[config.mk]
export PLATFORM = asap7
export DESIGN_NAME = tl_router_param
export DESIGN_NICKNAME = d
export VERILOG_FILES = /design/src/rtl/tl_router_param.sv
export SDC_FILE = /design/constraint.sdc
export NUM_CORES = 1
export LEC_CHECK = 0
export BUFFER_PORTS_ARGS = -buffer_cell BUFx4_ASAP7_75t_R
export CAP_MARGIN = 20
export CORE_MARGIN = 1
export CORE_UTILIZATION = 40
export CORNER = TC
export DETAILED_ROUTE_END_ITERATION = 8
export PLACE_DENSITY = 0.57
export SLEW_MARGIN = 20
export SYNTH_ARGS = -nofsm -noshare
export SYNTH_HDL_FRONTEND = slang
export SYNTH_SLANG_ARGS = --single-unit
export TNS_END_PERCENT = 5
[constraint.sdc]
# times in ps, capacitances in fF
create_clock -name clk -period 440 [get_ports clk]
set_input_delay 88 -clock clk [delete_from_list [all_inputs] [get_ports clk]]
set_output_delay 88 -clock clk [all_outputs]
set_load 1 [all_outputs]
[src/rtl/tl_router_param.sv]
// rtl/tl_router_param.sv - class-steered router: input FIFO feeding NCH output FIFOs
//
// Ports:
//   clk, reset            clock, asynchronous active-high reset
//   init                  hold in INIT and latch thresholds while high
//   Umbral_bajo/alto      almost-empty / almost-full thresholds
//   push_in, data_in      input FIFO write
//   full_in               input FIFO full
//   pop_out               per-channel read request
//   data_out              per-channel FWFT head, channel c at [c*WIDTH +: WIDTH]
//   empty_out             per-channel empty
//   almost_empty_out      per-channel count <= latched Umbral_bajo
//   req, idx              traffic counter read (idx NCH = input accept counter)
//   counter_out/valid     registered read data and one-cycle qualifier
//   state                 one-hot FSM state
module tl_router_param #(
    parameter int WIDTH   = 12,
    parameter int DEPTH   = 8,
    parameter int NCH     = 4,
    parameter int SEL_LSB = 10,
    parameter int CNT_W   = 5
) (
    input  logic                       clk,
    input  logic                       reset,
    input  logic                       init,
    input  logic [$clog2(DEPTH)-1:0]   Umbral_bajo,
    input  logic [$clog2(DEPTH)-1:0]   Umbral_alto,
    input  logic                       push_in,
    input  logic [WIDTH-1:0]           data_in,
    input  logic [NCH-1:0]             pop_out,
    output logic [NCH*WIDTH-1:0]       data_out,
    output logic [NCH-1:0]             empty_out,
    output logic [NCH-1:0]             almost_empty_out,
    output logic                       full_in,
    input  logic                       req,
    input  logic [$clog2(NCH):0]       idx,
    output logic [CNT_W-1:0]           counter_out,
    output logic                       counter_valid,
    output logic [4:0]                 state
);
    localparam int AW = $clog2(DEPTH);
    localparam int CW = AW + 1;
    localparam int SW = $clog2(NCH);
    localparam int IW = SW + 1;

    typedef enum logic [4:0] {
        S_RESET  = 5'b00001,
        S_INIT   = 5'b00010,
        S_IDLE   = 5'b00100,
        S_ACTIVE = 5'b01000,
        S_ERROR  = 5'b10000
    } state_t;

    state_t state_q, state_d;

    logic [AW-1:0] thr_lo, thr_hi;

    // run: routing and input writes allowed; drain: output pops honoured
    logic run, drain, clr;
    assign run   = (state_q == S_IDLE) || (state_q == S_ACTIVE);
    assign drain = run || (state_q == S_ERROR);
    assign clr   = (state_q == S_INIT);

    // Input FIFO
    logic [WIDTH-1:0] in_mem [DEPTH];
    logic [AW-1:0]    in_wr, in_rd;
    logic [AW:0]      in_cnt;
    logic             in_empty, accept, route;
    logic [SW-1:0]    dest;
    logic [NCH-1:0]   afull, pop_ok;

    assign full_in  = (in_cnt == CW'(DEPTH));
    assign in_empty = (in_cnt == '0);
    assign accept   = run && push_in && !full_in;
    assign dest     = in_mem[in_rd][SEL_LSB +: SW];
    // Head-of-line: a blocked head stalls every channel.
    assign route    = run && !in_empty && !afull[dest];

    always_ff @(posedge clk or posedge reset) begin
        if (reset) begin
            in_wr  <= '0;
            in_rd  <= '0;
            in_cnt <= '0;
        end else if (clr) begin
            in_wr  <= '0;
            in_rd  <= '0;
            in_cnt <= '0;
        end else begin
            if (accept) in_wr <= in_wr + 1'b1;
            if (route)  in_rd <= in_rd + 1'b1;
            case ({accept, route})
                2'b10:   in_cnt <= in_cnt + 1'b1;
                2'b01:   in_cnt <= in_cnt - 1'b1;
                default: in_cnt <= in_cnt;
            endcase
        end
    end

    always_ff @(posedge clk) begin
        if (accept) in_mem[in_wr] <= data_in;
    end

    // Output channels
    for (genvar c = 0; c < NCH; c++) begin : g_ch
        logic [WIDTH-1:0] mem [DEPTH];
        logic [AW-1:0]    wr, rd;
        logic [AW:0]      cnt;
        logic             push;

        assign push      = route && (dest == SW'(c));
        assign pop_ok[c] = drain && pop_out[c] && (cnt != '0);
        assign afull[c]  = (cnt >= {1'b0, thr_hi});
        assign empty_out[c]        = (cnt == '0);
        assign almost_empty_out[c] = (cnt <= {1'b0, thr_lo});
        // Masked so the head reads zero whenever the channel is empty.
        assign data_out[c*WIDTH +: WIDTH] = (cnt == '0) ? '0 : mem[rd];

        always_ff @(posedge clk or posedge reset) begin
            if (reset) begin
                wr  <= '0;
                rd  <= '0;
                cnt <= '0;
            end else if (clr) begin
                wr  <= '0;
                rd  <= '0;
                cnt <= '0;
            end else begin
                if (push)      wr <= wr + 1'b1;
                if (pop_ok[c]) rd <= rd + 1'b1;
                case ({push, pop_ok[c]})
                    2'b10:   cnt <= cnt + 1'b1;
                    2'b01:   cnt <= cnt - 1'b1;
                    default: cnt <= cnt;
                endcase
            end
        end

        always_ff @(posedge clk) begin
            if (push) mem[wr] <= in_mem[in_rd];
        end
    end

    // Thresholds
    always_ff @(posedge clk or posedge reset) begin
        if (reset) begin
            thr_lo <= '0;
            thr_hi <= '0;
        end else if (clr) begin
            thr_lo <= Umbral_bajo;
            thr_hi <= Umbral_alto;
        end
    end

    // Traffic counters: 0..NCH-1 channel pops, NCH accepted input pushes
    logic [CNT_W-1:0] ctr [NCH+1];

    always_ff @(posedge clk or posedge reset) begin
        if (reset) begin
            for (int i = 0; i <= NCH; i++) ctr[i] <= '0;
        end else if (clr) begin
            for (int i = 0; i <= NCH; i++) ctr[i] <= '0;
        end else begin
            for (int i = 0; i < NCH; i++)
                if (pop_ok[i]) ctr[i] <= ctr[i] + 1'b1;
            if (accept) ctr[NCH] <= ctr[NCH] + 1'b1;
        end
    end

    always_ff @(posedge clk or posedge reset) begin
        if (reset) begin
            counter_out   <= '0;
            counter_valid <= 1'b0;
        end else begin
            counter_valid <= req && (state_q != S_RESET);
            if (req && (state_q != S_RESET))
                counter_out <= (idx <= IW'(NCH)) ? ctr[idx] : '0;
        end
    end

    // Control FSM
    logic any_data, err;
    assign any_data = !in_empty || !(&empty_out);
    assign err      = run && ((push_in && full_in) || (|(pop_out & empty_out)));

    always_ff @(posedge clk or posedge reset) begin
        if (reset) state_q <= S_RESET;
        else       state_q <= state_d;
    end

    always_comb begin
        state_d = state_q;
        case (state_q)
            S_RESET: state_d = S_INIT;
            S_INIT:  if (!init) state_d = S_IDLE;
            S_IDLE: begin
                if (init)          state_d = S_INIT;
                else if (err)      state_d = S_ERROR;
                else if (any_data) state_d = S_ACTIVE;
            end
            S_ACTIVE: begin
                if (init)           state_d = S_INIT;
                else if (err)       state_d = S_ERROR;
                else if (!any_data) state_d = S_IDLE;
            end
            S_ERROR: if (init) state_d = S_INIT;
            default: state_d = S_RESET;
        endcase
    end

    assign state = state_q;

endmodule

# Word-level counts from Yosys, hierarchy flattened
# Memory sizes are Yosys's and may differ from the RTL's.
# Cells that the tools add are included.
dict set report op_classes {
  n_bitwise 2
  reduce_logical 55
  order_cmp 11
  n_eq_ne 24
  mux 65
  add_sub_neg 25
}
# op count
set op_table {}
lappend op_table {{$mux 5} 16}
lappend op_table {{$mux 3} 20}
lappend op_table {{$mux 12} 4}
lappend op_table {{$pmux 4 s2} 5}
lappend op_table {{$add 3x1->3 const B} 10}
lappend op_table {{$add 5x1->5 const B} 5}
lappend op_table {{$mux 25} 1}
lappend op_table {{$pmux 5 s5} 1}
lappend op_table {{$add 4x1->4 const B} 5}
lappend op_table {{$logic_not 4->1} 5}
lappend op_table {{$mux 4} 5}
lappend op_table {{$reduce_bool 2->1} 10}
lappend op_table {{$sub 4x1->4 const B} 5}
lappend op_table {{$logic_and 1x1->1} 19}
lappend op_table {{$ge 4x3->1} 4}
lappend op_table {{$le 4x3->1} 4}
lappend op_table {{$reduce_bool 4->1} 4}
lappend op_table {{$bmux 5 s3} 1}
lappend op_table {{$reduce_bool 3->1} 5}
lappend op_table {{$eq 2x2->1 const B} 7}
lappend op_table {{$eq 2x1->1 const B} 6}
lappend op_table {{$mux 1} 11}
lappend op_table {{$ne 4x4->1 const B} 2}
lappend op_table {{$reduce_and 4->1} 2}
lappend op_table {{other kinds (18)} 25}
dict set report totals {
  ram_bits 480
  register_bits 92
  input_bits 30
  output_inout_bits 68
  n_memories 5
  wordCells 212
}
# memory words width read_ports rd_clocked_by_memory_dff write_ports line_no
set memory_table {}
lappend memory_table {{g_ch[0].mem} 8 12 1 0 1 105} ;# logic [WIDTH-1:0] mem [DEPTH];
lappend memory_table {{g_ch[1].mem} 8 12 1 0 1 105}
lappend memory_table {{g_ch[2].mem} 8 12 1 0 1 105}
lappend memory_table {{g_ch[3].mem} 8 12 1 0 1 105}
lappend memory_table {in_mem 8 12 1 0 1 65} ;# logic [WIDTH-1:0] in_mem [DEPTH];

# Logic depth before layout (Yosys ltp)
dict set report depth {
  ltp_word 9
  depth_mapped 13
  ltp_nobuf 11
}

# Worst setup path after synthesis
# OpenSTA, ideal clock, no wires.
dict set report synth_timing {
  path_kind {register -> register}
  from {register in_rd[1]}
  to {register in_cnt[3]}
  path_slack_ps -13.8
  n_path_buf 2
  period_less_slack_ps 453.8
  setup_time_ps 19.1
  arrival_ps 434.7
  required_ps 420.9
  path_stages_with_launch 14
  cell_sequence {DFFASRHQNx1 -> BUFx6f -> NOR2x1 -> OA211x2 -> AOI21x1 -> AND3x2 -> OAI21x1 -> AO21x1 -> BUFx2 -> FAx1 -> FAx1 -> OA211x2 -> AOI211x1 -> AO21x1}
}
dict set report synth_via {
  elab_chain_len 8
  word_cells_on_any_way 10
  classes_between {eq/ne: 2; mux: 4; reduce/logical: 3; memory: 1}
}
# item line_no
set synth_rtl {}
lappend synth_rtl {{start: declaration} 66} ;# logic [AW-1:0] in_wr, in_rd;
lappend synth_rtl {{start signal: assignment} 90} ;# if (route) in_rd <= in_rd + 1'b1;
lappend synth_rtl {{$mem_v2 8x12 *} --}
lappend synth_rtl {{$bmux 1 s2 *} 77} ;# assign route = run && !in_empty && !afull[dest];
lappend synth_rtl {{$mux 1 (implied by the code) *} 77}
lappend synth_rtl {{$logic_not 1->1 *} 77}
lappend synth_rtl {{$logic_and 1x1->1 *} 77}
lappend synth_rtl {{$eq 2x1->1 / $eq 2x2->1 (equally long branches)} 91} ;# case ({accept, route})
lappend synth_rtl {{$pmux 4 s2} 91}
lappend synth_rtl {{$mux 4} 84} ;# end else if (clr) begin
lappend synth_rtl {{end signal: assignment} 92} ;# 2'b10: in_cnt <= in_cnt + 1'b1;
lappend synth_rtl {{end signal: assignment} 93} ;# 2'b01: in_cnt <= in_cnt - 1'b1;
lappend synth_rtl {{end signal: assignment} 94} ;# default: in_cnt <= in_cnt;
lappend synth_rtl {{end: declaration} 67} ;# logic [AW:0] in_cnt;
# Every way passes the cells marked *; elsewhere a longest branch is shown, timed or not. The select of a mux whose other input is x is not followed.
# A chain may end at the register's enable or synchronous reset.

# Worst setup path in the final report
dict set report layout_timing {
  from {register g_ch[2].rd[0]}
  to {output data_out[28]}
}
dict set report layout_via {
  elab_chain_len 2
}
# item line_no
set layout_rtl {}
lappend layout_rtl {{start: declaration} 106} ;# logic [AW-1:0] wr, rd;
lappend layout_rtl {{start signal: assignment} 129} ;# if (pop_ok[c]) rd <= rd + 1'b1;
lappend layout_rtl {{$mem_v2 8x12} --}
lappend layout_rtl {{$mux 12} 116} ;# assign data_out[c*WIDTH +: WIDTH] = (cnt == '0) ? '0 : mem[rd];
lappend layout_rtl {{end: declaration} 31} ;# output logic [NCH*WIDTH-1:0] data_out,
# No other way between the ends.

==> impl_summary.md <==
GRT
Global routing consumed, over all layers together, 9.15% of the routing resources. The first global-routing pass estimated 13600 um of wire. The via count of the first global-routing pass is 24388. The maximum number of pins on one net before global-route repair is 69. Global routing finished with a remaining overflow of 0.

Final layout
Cells with a size suffix above 1 make up 34.6% of the layout. The number of antenna diodes in the final layout is 0. From synthesis to final layout, the design area changed by 9.91%. The number of nets in the final layout is 3306. After the flow finishes, the layout carries non-filler instances totaling 3588.

The fill cell instance count of the final layout is 4863. The area of all placed cells without fillers is 443 um2. The library cell used most frequently in the layout, excluding fill and tap cells, is NAND2x1_ASAP7_75t_R.

The top cell types in the final layout, fill and taps aside, are 649 x NAND2x1_ASAP7_75t_R, 480 x DFFHQNx1_ASAP7_75t_R, 397 x OA21x2_ASAP7_75t_R.

STA
The final total negative setup slack is 0 ps. Timing would allow up to 2290 MHz. The max-slew violation total from the final report is 0.

Dividing the final minimum period by the clock period gives 99.2%. The total setup violations reported at the end of the flow is 0. For the pin with the worst max-slew slack, the measured transition is 142 ps.

Setup repair after global routing could not meet its margin everywhere. The slack of the critical path is 3.58 ps. The final setup skew is 11.9 ps. The final critical path time including I/O delays and setup is 436 ps. The hold violation total from the final report is 0. The worst slew margin relative to its limit is 55.5%.

Drt
The number of detailed-routing iterations run before antenna repair is 4. Summing over every cut layer, the via total after detailed routing is 27352. The number of DRC markers after the initial detailed-route iteration is 560. The post-detailed-route via-to-cell ratio is 7.62. After detailed routing, the average wire length per cell comes to 2.50 um. The total length of routed wires is 8970 um. In the routed design, unresolved DRC markers number 0. Once detail routing completed, the nets flagged for antenna violations numbered 0.

Clock network
CTS saw 572 sinks. The number of buffers inserted during clock tree synthesis is 35. The count of H-tree levels built during CTS is 2. The clock edge transition at the registers on the reported setup and hold paths is 17 ps. Counting along the longest clock path gives a buffer depth of 3. The clock latency at the later pin of the worst-skew pair is 96 ps. TritonCTS built the clock tree.

The buffer cell driving the clock tree root is BUFx8_ASAP7_75t_R.

Logic synthesis
Synthesis instantiated 40 different standard cells from the library. The synthesized flop and latch total is 572. The top flip-flop cell by instance count after synthesis is DFFHQNx1_ASAP7_75t_R. The fraction of registers with async set/reset is 16.1%. Sequential elements use 43.4% of the synthesized area. The average instance in the mapped netlist occupies 0.129 um2. The count of warnings emitted by yosys is 1. The cell area after synthesis is 403 um2. In the synthesized netlist, the number of instances is 3130.

Power
For this design the static power due to leakage is 469 nW. The total internal power is 3.41 mW. For this design the total switching power over the nets is 1.83 mW. The clock network is responsible for 23.5% of the overall power. The sequential group share of total power is 34.4%.

The proportion of total power due to net switching is 34.9%. The combinational share of power is 42.1%. Dividing total power by cell area gives a power density of 11800 nW/um2. The peak supply drop is 5.26 mV.

Placement
OpenSTA, run right after detailed placement, puts the worst setup slack at 14.7 ps. The count of buffers inserted at the top-level ports is 97. Summed over all nets, the half-perimeter wirelength after detailed placement is 5690 um. The cell area after placement is 420 um2.

The final weighted congestion in routability-driven placement is 0.575. In this run, placement finished with an instance count of 3491.

Floorplan
The I/O pin count is 98. The effective utilization at floorplan is 40.3%. The full die area is 1140 um2. Measured along the y axis, the die boundary spans 33.7 um. The placeable core area is 1000 um2. In this run the horizontal extent of the chip is 33.7 um. The floorplan row count is 117.

Worst setup path
The data required time at the worst endpoint is 352 ps. Of all nets on the critical path, the largest fanout is 24. STA classifies the critical path startpoint as a flop.

STA puts the critical path data arrival time at 348 ps. STA classifies the critical path endpoint as a primary output. The worst setup path category is flop to primary output.

Outcome
The run finished with clean final reports.

Job
The tool flagged a number of max-cap violations equal to 0.

Hold path
The class of the worst hold path is input pin to asynchronous set/reset pin.
state kept, by name, summed over array words and instances, names as in the netlist, 5 cells and up:
| register | flops |
|---|---|
| g_ch.wr | 12 |
| in_mem | 96 |
| ctr | 25 |
| g_ch.mem | 384 |
| counter_out | 5 |
| state | 5 |
| g_ch.rd | 12 |
| g_ch.cnt | 16 |
what timing repair did:
item / 4_1_cts / 5_1_grt
gates resized for setup: 44 / 32
hold buffers: 0 / 0
setup buffers: 12 / 3
gates cloned: 15 / 5
pin swaps: 8 / 24
setup endpoints to repair: 48 / 50
worst max-delay path: stages, from the launching register on:
cell and delay [ps]:
DFFASRHQNx1_ASAP7_75t_R 60, BUFx6f_ASAP7_75t_R 28, BUFx12f_ASAP7_75t_R 22, BUFx12f_ASAP7_75t_R 26
OA211x2_ASAP7_75t_R 34, OR3x1_ASAP7_75t_R 34, AND3x1_ASAP7_75t_R 19, BUFx4_ASAP7_75t_R 25
kinds of logic after synthesis:
family	share of synthesized area, %
AO/OA/AOI/OAI	21.9
XOR/XNOR	1.43
adder cells (fa/ha/maj)	0.564
buffers and inverters	8.25
flip-flops	43.4
other	0.0109
AND/OR/NAND/NOR	24.4
cell type report:
class,count,area (um2),share of cell area (%)
flip-flops and latches,572,175,39.5
multi-input cells,1990,195,44.1
well taps,293,8.54,1.93
clock inverters,6,0.729,0.165
clock buffers,56,14.2,3.20
inverters,324,14.4,3.25
tie cells,92,4.02,0.908
repair buffers,255,31.1,7.03
power by group through the flow:
| stage | logic, mW | clock network (mW) | registers (mW) |
|---|---|---|---|
| floorplan | 1.43 | 0 | 1.85 |
| global placement | 2.01 | 0 | 1.85 |
| detailed placement | 2.03 | 0 | 1.85 |
| CTS | 2.15 | 1.25 | 1.81 |
| global route | 2.30 | 1.29 | 1.81 |
| finish | 2.20 | 1.23 | 1.80 |
through the flow:
step           total power [mW]  hold WS (ps)  util, %
4_1_cts                    5.21          18.8     44.0
3_3_place_gp               3.86          50.8     42.0
3_5_place_dp               3.88          50.7     42.0
5_1_grt                    5.41          17.2     44.2
2_1_floorplan              3.28          49.5        -
6_report                   5.24          21.7     44.2
cell usage after synthesis (26+ instances only):
cell,count,area share [%]
NOR2x1_ASAP7_75t_R,56,1.2
DFFHQNx1_ASAP7_75t_R,480,35
OR3x1_ASAP7_75t_R,130,2.8
OA211x2_ASAP7_75t_R,247,7.1
INVx1_ASAP7_75t_R,321,3.5
OAI21x1_ASAP7_75t_R,33,0.95
AO21x1_ASAP7_75t_R,119,2.6
BUFx2_ASAP7_75t_R,205,3.7
XNOR2x2_ASAP7_75t_R,26,1.0
OR2x2_ASAP7_75t_R,31,0.67
AND3x1_ASAP7_75t_R,94,2.0
OA21x2_ASAP7_75t_R,397,10
DFFASRHQNx1_ASAP7_75t_R,92,8.7
AND2x2_ASAP7_75t_R,85,1.8
NAND2x1_ASAP7_75t_R,651,14
worst paths after layout:
path	depth (start not counted)	end	slack, ps	from
max	7	data_out[28]	4	g_ch[2].rd[0]
min	2	in_wr[2]	22	reset
max reg2reg	11	in_cnt[3]	8	in_rd[0]
min reg2reg	1	g_ch[2].mem[5][11]	51	g_ch[2].mem[5][11]
max in group asynchronous	3	g_ch[1].wr[1]	285	reset
min in group clk	2	in_mem[0][1]	27	data_in[1]
layer usage:
layer | part of all wire [%] | GRT usage [%] | wire (um)
M2 | 42 | 22.8 | 3760
M3 | 49 | 18.8 | 4370
M4 | 7.7 | 1.66 | 690
M5 | 1.7 | 1.25 | 149
M6 | 0 | 0 | 0
M7 | 0 | 0 | 0
(Power assumes the default switching activity.)
